File: config.mk
export PLATFORM = asap7
export DESIGN_NAME = sat_counter
export DESIGN_NICKNAME = d
export VERILOG_FILES = /design/src/rtl/sat_counter.sv
export SDC_FILE = /design/constraint.sdc
export NUM_CORES = 1
export LEC_CHECK = 0
export ABC_AREA = 1
export ABC_CLOCK_PERIOD_IN_PS = 404
export BUFFER_PORTS_ARGS = -buffer_cell BUFx2_ASAP7_75t_R
export CAP_MARGIN = 0
export CORE_MARGIN = 0.5
export CORE_UTILIZATION = 25
export CORNER = TC
export DETAILED_ROUTE_END_ITERATION = 10
export SYNTH_ARGS = -nofsm -noshare
export SYNTH_HDL_FRONTEND = slang
export SYNTH_SLANG_ARGS = --single-unit
File: constraint.sdc
# times in ps, capacitances in fF
create_clock -name clk -period 404 [get_ports clk]
set_input_delay 0 -clock clk [delete_from_list [all_inputs] [get_ports clk]]
set_output_delay 0 -clock clk [all_outputs]
set_load 1 [all_outputs]
File: src/rtl/sat_counter.sv
// sat_counter: counter that sticks at all-ones; clear has priority over increment
module sat_counter #(
    parameter int WIDTH = 8
) (
    input  logic             clk,
    input  logic             rst,
    input  logic             inc,
    input  logic             clr,
    output logic [WIDTH-1:0] cnt
);

    always_ff @(posedge clk) begin
        if (rst || clr)
            cnt <= '0;
        else if (inc && !(&cnt))
            cnt <= cnt + WIDTH'(1);
    end

endmodule

==> results.py, run 1 <==
metrics = {
    "outcome": {
        "outcome": "finished, final reports clean",
    },
    "setup_path": {
        "worst-path-max-fanout": 5,
        "end_kind": "register",
        "arrival_ps": 225,
        "path_cells": "NOR2x2 > NAND2x1 > OAI21x1 > AND2x2 > NOR2x2",
        "required_ps": 431,
        "crit_family": "simple AND/OR/NAND/NOR gates",
        "r2r_start": "cnt[0]",
        "reg2reg_depth": 5,
        "cp.depth": 5,
        "critical_path_class": "register to register",
        "ff2ff_setup_slack_ps": 206,
        "cp-start-kind": "register",
        "slowest_stage": "DFFHQNx1",
        "critPathBufInv": 0,
        "crit_start": "cnt[0]",
        "r2r-end": "cnt[0]",
        "cpMostUsedCell": "NOR2x2",
        "cpPeakStageDelay_ps": 73,
        "crit_end": "cnt[0]",
    },
    "logic_synthesis": {
        "synth_top_area_share": 0.288,
        "yosysSeqAreaShare": 0.288,
        "synth_top_area_cell": "DFFHQNx1",
        "yosysWarnings": 1,
        "netlist_instances": 60,
        "synth_area_um2": 8.09,
        "synth_nets": 64,
        "synth_area_per_cell_um2": 0.135,
        "ys_types": 18,
        "ys_ff_latch": 8,
        "yosys-top-cells-area": "DFFHQNx1 (29%), NOR2x2 (18%), OAI21x1 (8.6%)",
    },
    "die": {
        "die_x_um": 6.69,
        "ios": 12,
        "die_area_um2": 44.7,
        "initial_core_util": 0.267,
        "fp.coreArea_um2": 30.3,
        "rows": 20,
        "die_h_um": 6.69,
    },
    "timing": {
        "tightest_slew_ps": 77.7,
        "max_freq_ghz": 5.06,
        "setup_viol": 0,
        "tns_ps": 0,
        "slew_headroom": 0.757,
        "rsz0062_at_grt": "false",
        "post-route-period-util": 0.489,
        "clock_skew_ps": 2.02,
        "layout_min_cycle_time_ps": 198,
        "timing_hold_violations_final": 0,
        "finalMaxSlewViolations": 0,
    },
    "detailed_routing": {
        "first_pass_iters": 2,
        "viasPerCell": 4.35,
        "postRouteAntennaNets": 0,
        "wl_m4_um": 5,
        "drc_errors": 0,
        "route.m3.wl_um": 53,
        "num_vias": 491,
        "drt_iter0_markers": 1,
        "wl_um": 111,
        "wl_m2_um": 43,
        "wl_per_cell_um": 0.982,
    },
    "worst_hold_path": {
        "hold_class": "primary input to register",
    },
    "final_layout": {
        "final_cells": 113,
        "finish.utilization": 0.334,
        "layout.filler_cells": 155,
        "top_register": "cnt",
        "drive_above_1_share": 0.521,
        "largest_reg_flops": 8,
        "antennaDiodeCount": 0,
        "areaGrowthSynthToFinish_pct": 25.2,
        "nNetsFinal": 79,
        "top_regs": "cnt (8)",
    },
    "placement": {
        "dp_hpwl_um": 94.8,
        "portBuffers": 11,
        "dp_cells": 110,
        "gp_congestion": 0.469,
    },
    "flow_run": {
        "drv_cap": 0,
    },
    "clock_tree": {
        "cts_buffer_depth": 2,
        "postCtsSetupRepairBufs": 0,
        "cts_tree": "built",
        "cts_root_buf": "BUFx2",
        "cts_hold_buf": 0,
        "numCtsBuffers": 3,
        "insertion_delay_ps": 38,
        "path_clk_slew_ps": 16,
        "h-tree-depth": 1,
        "cts_sinks": 8,
        "ctsResizeCount": 0,
    },
    "global_routing": {
        "grt_pass1_vias": 529,
        "grt_pass1_wl_um": 196,
        "grt_max_degree": 8,
        "grt.overflow.total": 0,
        "gr-usage-all-layers": 0.0369,
    },
    "power_and_ir_drop": {
        "peakVddDrop_uv": 2080,
        "power_w": 0.0000444,
        "powerDensity_nw_per_um2": 4390,
        "p_leak_nw": 8.34,
    },
}
==> routing by layer <==
| layer | GRT usage | share of wire | vias up |
|---|---|---|---|
| M7 | 0 | 0 | - |
| M6 | 0 | 0 | 0 |
| M3 | 0.0718 | 0.48 | 19 |
| M5 | 0.0260 | 0.081 | 0 |
| M2 | 0.0719 | 0.39 | 252 |
| M1 | - | - | 208 |
| M4 | 0.0127 | 0.045 | 12 |
==> worst register-to-register path, stage delays in order (launching register included) <==
cell	delay (ps)
DFFHQNx1	73
NOR2x2	30
NAND2x1	22
OAI21x1	21
AND2x2	31
NOR2x2	10
==> synth_stat cells (all sizes together) <==
| cell type | instances |
|---|---|
| AND2 | 3 |
| AND3 | 1 |
| AOI21 | 2 |
| BUF | 1 |
| DFFHQN | 8 |
| INV | 11 |
| NAND2 | 8 |
| NAND3 | 1 |
| NOR2 | 14 |
| NOR3 | 1 |
| OA21 | 3 |
| OAI21 | 6 |
| OR3 | 1 |
==> power breakdown <==
| part | total (W) | switching (W) | internal [W] |
|---|---|---|---|
| logic | 0.00000463 | 0.00000303 | 0.00000160 |
| clock network | 0.0000157 | 0.00000808 | 0.00000761 |
| registers | 0.0000241 | 0.000000358 | 0.0000238 |
==> cells in the final DEF (no fill, tap or decap), drive strengths merged <==
master and n:
BUF 14, NOR2 14, INV 11, DFFHQN 8, NAND2 8, OAI21 6, OA21 3, AND2 3
AOI21 2, NAND3 1, AND3 1, NOR3 1, OR3 1
==> through the flow <==
stage	setup WS, ps	hold slack [ps]	cell area [um^2]
2_1_floorplan	212	20.3	8.09
3_3_place_gp	204	42.4	9.91
3_5_place_dp	201	43.4	9.91
4_1_cts	206	0.381	10.1
5_1_grt	200	0.799	10.1
6_report	206	0.781	10.1
==> cell type report <==
type | instances | area [um^2] | share of cell area
Clock buffer | 3 | 0.219 | 0.0216
Inverter | 11 | 0.627 | 0.0619
Multi-Input combinational cell | 40 | 4.99 | 0.492
Sequential cell | 8 | 2.33 | 0.230
Tap cell | 40 | 1.17 | 0.115
Timing Repair Buffer | 11 | 0.802 | 0.0791
==> worst min path at each step <==
stage | start | to | slack [ps] | cells past startpoint
after floorplan | clr | cnt[1] | 20 | 3
after global placement | inc | cnt[6] | 42 | 3
after detailed placement | clr | cnt[1] | 43 | 4
after CTS | clr | cnt[1] | 0.4 | 4
after global routing | clr | cnt[1] | 0.8 | 4
final | clr | cnt[1] | 0.8 | 4
==> kinds of logic (layout without fill, tap and decap cells) <==
logic type,count (synthesis),after routing,share of synthesized area
flops,8,8,0.288
simple gates,29,29,0.463
buf+inv,12,25,0.0955
compound gates,11,11,0.153
(Power assumes the default switching activity.)
==> run 2, diff against run 1 <==
--- a/config.mk
+++ b/config.mk
@@ -5,8 +5,8 @@
 export SDC_FILE = /design/constraint.sdc
 export NUM_CORES = 1
 export LEC_CHECK = 0
-export ABC_AREA = 1
-export ABC_CLOCK_PERIOD_IN_PS = 404
+export ABC_AREA = 0
+export ABC_CLOCK_PERIOD_IN_PS = 170
 export BUFFER_PORTS_ARGS = -buffer_cell BUFx2_ASAP7_75t_R
 export CAP_MARGIN = 0
 export CORE_MARGIN = 0.5
==> constraint.sdc (replaced) <==
# times in ps, capacitances in fF
create_clock -name clk -period 170 [get_ports clk]
set_input_delay 0 -clock clk [delete_from_list [all_inputs] [get_ports clk]]
set_output_delay 0 -clock clk [all_outputs]
set_load 1 [all_outputs]
==> results.py, run 2 <==
metrics = {
    "outcome": {
        "outcome": "finished, violations left",
        "violations": "negative setup slack",
    },
    "final_layout": {
        "top_register": "cnt",
        "final_cell_mix": "BUFx2 (17), INVx1 (10), BUFx3 (10), DFFHQNx1 (8), NOR2x1 (6)",
        "final_cells": 110,
        "top_regs": "cnt (8)",
        "sequential_cell_area_um2": 2.33,
        "final_common_cell": "BUFx2",
        "postLayoutCellArea_um2": 9.13,
        "multi_input_area_um2": 3.11,
        "layout.filler_cells": 128,
        "areaGrowthSynthToFinish_pct": 53.1,
        "antennaDiodeCount": 0,
        "largest_reg_flops": 8,
        "nNetsFinal": 82,
        "drive_above_1_share": 0.513,
    },
    "logic_synthesis": {
        "synth_fa_ha_area_frac": 0,
        "synth_ff_type": "DFFHQNx1",
        "ys_ff_latch": 8,
        "synth_top_area_share": 0.391,
        "yosys-top-cells-area": "DFFHQNx1 (39%), NOR2x1 (8.8%), OR4x1 (8.6%)",
        "synth_top_area_cell": "DFFHQNx1",
        "yosys.area_share.xor_xnor": 0.0587,
        "yosysSeqAreaShare": 0.391,
        "async_flop_share": 0,
        "synth_comb_area_leader": "simple AND/OR/NAND/NOR gates",
        "synth_simple_gate_area_frac": 0.264,
        "synth_area_um2": 5.96,
        "synth_area_per_cell_um2": 0.122,
        "ys_types": 16,
        "synthTopCellsByCount": "INVx1 (10), DFFHQNx1 (8), NOR2x1 (6)",
        "synth_nets": 53,
        "yosysMostFrequentCell": "INVx1",
        "synth_compound_area_frac": 0.198,
        "yosysWarnings": 1,
        "netlist_instances": 49,
    },
    "detailed_routing": {
        "drc_errors": 0,
        "wl_per_cell_um": 0.964,
        "drt_iter0_markers": 3,
        "wl_um": 106,
        "first_pass_iters": 2,
        "num_vias": 505,
        "postRouteAntennaNets": 0,
        "viasPerCell": 4.59,
    },
    "flow_run": {
        "drv_cap": 0,
    },
    "placement": {
        "pre_cts_ws_ps": -38.4,
        "portBuffers": 11,
        "dp_hpwl_um": 85.4,
        "dpl_cell_area_um2": 8.46,
        "dp_cells": 102,
        "gp_congestion": 0.477,
    },
    "setup_path": {
        "cpPeakStageDelay_ps": 54,
        "cpMostUsedCell": "OR4x1",
        "worst-path-max-fanout": 6,
        "path_cells": "OR4x1 > OR4x1 > NOR2x1 > OA21x2",
        "slowest_stage": "DFFHQNx1",
        "end_kind": "register",
        "arrival_ps": 232,
        "required_ps": 196,
        "critical_path_class": "register to register",
        "cp-start-kind": "register",
    },
    "die": {
        "initial_core_util": 0.270,
        "fp.coreArea_um2": 22.1,
        "rows": 17,
        "ios": 12,
        "die_area_um2": 34.6,
        "die_x_um": 5.88,
        "die_h_um": 5.88,
    },
    "timing": {
        "worst_slack_ps": -35.8,
        "rsz0062_at_grt": "true",
        "layout_min_cycle_time_ps": 206,
        "tightest_slew_ps": 37.9,
        "timing_hold_violations_final": 0,
        "slew_headroom": 0.882,
        "clock_skew_ps": 1.69,
        "finalMaxSlewViolations": 0,
        "max_freq_ghz": 4.86,
        "setup_viol": 7,
        "post-route-period-util": 1.21,
        "holdWs_ps": 3.65,
    },
    "power_and_ir_drop": {
        "p_leak_nw": 9.31,
        "peakVddDrop_uv": 2800,
        "powerDensity_nw_per_um2": 11200,
    },
    "worst_hold_path": {
        "hold_class": "primary input to register",
    },
    "global_routing": {
        "gr-usage-all-layers": 0.0449,
        "grt_max_degree": 7,
        "grt.overflow.total": 0,
        "grt_pass1_wl_um": 186,
        "grt_pass1_vias": 482,
    },
    "clock_tree": {
        "cts_tree": "built",
        "cts_sinks": 8,
        "h-tree-depth": 1,
        "insertion_delay_ps": 37,
        "numCtsBuffers": 3,
        "cts_buffer_depth": 2,
        "cts_root_buf": "BUFx2",
        "path_clk_slew_ps": 15,
    },
}
[run 2: final timing paths]
| path | from | slack (ps) | end | depth (start not counted) |
|---|---|---|---|---|
| worst max-delay path | cnt[2] | -36 | cnt[7] | 4 |
| worst min-delay path | rst | 4 | cnt[7] | 3 |
| worst max register to register | cnt[2] | -36 | cnt[7] | 4 |
| worst min register to register | cnt[7] | 69 | cnt[6] | 2 |
[run 2: cells by family (layout without fill, tap and decap cells)]
logic type / after synthesis / in the layout
AO/OA/AOI/OAI: 11 / 11
XOR/XNOR: 2 / 2
flip-flops: 8 / 8
buffers and inverters: 11 / 38
AND/OR/NAND/NOR: 17 / 17
[run 2: through the flow]
step	TNS, ps	utilization	power (W)
final	-197	0.414	0.000103
after global routing	-240	0.414	0.000106
after CTS	-202	0.411	0.000103
after detailed placement	-222	0.383	0.0000666
after global placement	-218	0.383	0.0000666
after floorplan	-293	-	0.0000627
[run 2: final cells by class]
class,count,area share
multi-input cells,30,0.340
flip-flops and latches,8,0.256
repair buffers,25,0.224
well taps,34,0.109
inverters,10,0.0479
clock buffers,3,0.0240
[run 2: power breakdown]
group,internal [W],switching [W]
clock,0.0000180,0.0000182
sequential,0.0000565,0.000000257
combinational,0.00000531,0.00000417
total,0.0000799,0.0000226
[run 2: per-layer routing]
metal  global-route usage  vias up  wire length (um)
M2                 0.0991      257                51
M6                      0        0                 0
M1                      -      215                 -
M3                 0.0753       25                43
M4                 0.0184        8                 6
M5                 0.0328        0                 5
M7                      0        -                 0
[run 2: repair_timing]
item	CTS	global route
pin swaps	2	1
gates cloned	0	0
resized for setup	0	2
setup endpoints to repair	8	9
hold buffers	3	0
endpoints found under the hold margin	1	0
setup buffers	2	0
[run 2: critical path: cells and delay by family (launching register included)]
kind	cells	cell delay, ps
AOI/OAI and AO/OA	1	24
and+or+nand+nor	3	116
DFF	1	54
==> run 3, diff against run 2 <==
--- a/config.mk
+++ b/config.mk
@@ -13,6 +13,7 @@
 export CORE_UTILIZATION = 25
 export CORNER = TC
 export DETAILED_ROUTE_END_ITERATION = 10
+export SETUP_SLACK_MARGIN = 40.0
 export SYNTH_ARGS = -nofsm -noshare
 export SYNTH_HDL_FRONTEND = slang
 export SYNTH_SLANG_ARGS = --single-unit
==> results.py, run 3 (synthesis results as in run 2) <==
metrics = {
    "timing": {
        "layout_min_cycle_time_ps": 206,
        "rsz0062_at_grt": "true",
        "max_freq_ghz": 4.86,
        "finalMaxSlewViolations": 0,
        "holdWs_ps": 3.40,
        "tightest_slew_ps": 37.6,
        "timing_hold_violations_final": 0,
        "setup_viol": 7,
        "slew_headroom": 0.882,
        "clock_skew_ps": 1.65,
        "post-route-period-util": 1.21,
        "worst_slack_ps": -35.7,
    },
    "die": {
        "die_area_um2": 34.6,
        "die_x_um": 5.88,
        "initial_core_util": 0.270,
        "die_h_um": 5.88,
        "fp.coreArea_um2": 22.1,
        "rows": 17,
        "ios": 12,
    },
    "clock_tree": {
        "path_clk_slew_ps": 15,
        "cts_tree": "built",
        "numCtsBuffers": 3,
        "h-tree-depth": 1,
        "cts_sinks": 8,
        "insertion_delay_ps": 37,
        "cts_root_buf": "BUFx2",
        "cts_buffer_depth": 2,
    },
    "global_routing": {
        "grt_pass1_wl_um": 185,
        "grt_max_degree": 7,
        "gr-usage-all-layers": 0.0449,
        "grt.overflow.total": 0,
        "grt_pass1_vias": 477,
    },
    "setup_path": {
        "worst-path-max-fanout": 6,
        "arrival_ps": 232,
        "cp-start-kind": "register",
        "r2r-end": "cnt[7]",
        "r2r_start": "cnt[2]",
        "crit_start": "cnt[2]",
        "required_ps": 196,
        "critical_path_class": "register to register",
        "reg2reg_depth": 4,
        "ff2ff_setup_slack_ps": -36,
        "end_kind": "register",
    },
    "detailed_routing": {
        "drc_errors": 0,
        "wl_um": 109,
        "viasPerCell": 4.53,
        "wl_per_cell_um": 0.956,
        "num_vias": 516,
        "drt_iter0_markers": 7,
        "first_pass_iters": 2,
        "postRouteAntennaNets": 0,
    },
    "final_layout": {
        "top_regs": "cnt (8)",
        "final_common_cell": "BUFx3",
        "final_cells": 114,
        "nNetsFinal": 86,
        "drive_above_1_share": 0.638,
        "final_cell_mix": "BUFx3 (20), BUFx2 (9), DFFHQNx1 (8), INVx2 (7), NOR2x1 (6)",
        "largest_reg_flops": 8,
        "finish.utilization": 0.446,
        "antennaDiodeCount": 0,
        "top_register": "cnt",
        "areaGrowthSynthToFinish_pct": 65.0,
    },
    "outcome": {
        "violations": "negative setup slack",
        "outcome": "finished, violations left",
    },
    "flow_run": {
        "drv_cap": 0,
    },
    "placement": {
        "dp_cells": 102,
        "portBuffers": 11,
        "gp_congestion": 0.477,
        "dp_hpwl_um": 85.4,
    },
    "worst_hold_path": {
        "hold_class": "primary input to register",
        "hold_depth": 3,
        "holdPathEnd": "cnt[7]",
        "min-delay-start": "rst",
    },
    "power_and_ir_drop": {
        "powerDensity_nw_per_um2": 10500,
        "peakVddDrop_uv": 2800,
        "p_leak_nw": 11.5,
    },
}
==> run 3: final cells by class <==
| type | count | area (um^2) |
|---|---|---|
| Sequential cell | 8 | 2.33 |
| Multi-Input combinational cell | 30 | 3.11 |
| Tap cell | 34 | 0.991 |
| Inverter | 10 | 0.569 |
| Timing Repair Buffer | 29 | 2.62 |
| Clock buffer | 3 | 0.219 |
| Fill cell | 122 | 12.2 |
==> run 3: worst max path at each step <==
stage                  end  slack (ps)  cells after the start
detailed placement  cnt[7]         -38                      4
global placement    cnt[7]         -37                      4
CTS                 cnt[7]         -37                      4
global route        cnt[7]         -41                      4
floorplan           cnt[6]         -48                      4
finish              cnt[7]         -36                      4
==> run 3: per-stage QoR <==
stage	power [W]	setup slack, ps	TNS (ps)	instance area, um^2
finish	0.000103	-35.7	-197	9.84
global route	0.000107	-41.2	-241	9.84
CTS	0.000104	-36.6	-202	9.51
detailed placement	0.0000666	-38.4	-222	8.46
global placement	0.0000666	-37.1	-218	8.46
floorplan	0.0000627	-47.9	-293	5.96
==> run 3: what timing repair did <==
action / CTS / global route
resized for setup: 18 / 2
endpoints found under the setup margin: 16 / 16
hold buffers: 3 / 0
hold endpoints to repair: 1 / 0
setup buffers: 3 / 3
pin swaps: 4 / 2
==> run 3: metal layers <==
metal  wire (um)  vias to the layer above  GRT usage  share of wire
M6             0                        0          0              0
M7             0                        -          0              0
M4             6                        8     0.0171          0.055
M1             -                      223          -              -
M3            46                       23     0.0762           0.42
M5             5                        0     0.0315          0.046
M2            51                      262      0.100           0.47
==> run 3: critical path: stages (launching register included) <==
cell and delay, ps:
DFFHQNx1 55, OR4x1 54, OR4x1 45, NOR2x1 18, OA21x2 24
==> run 3: where the power goes <==
part | internal (W) | switching (W)
clock | 0.0000180 | 0.0000183
sequential | 0.0000565 | 0.000000256
combinational | 0.00000564 | 0.00000434
total | 0.0000802 | 0.0000229
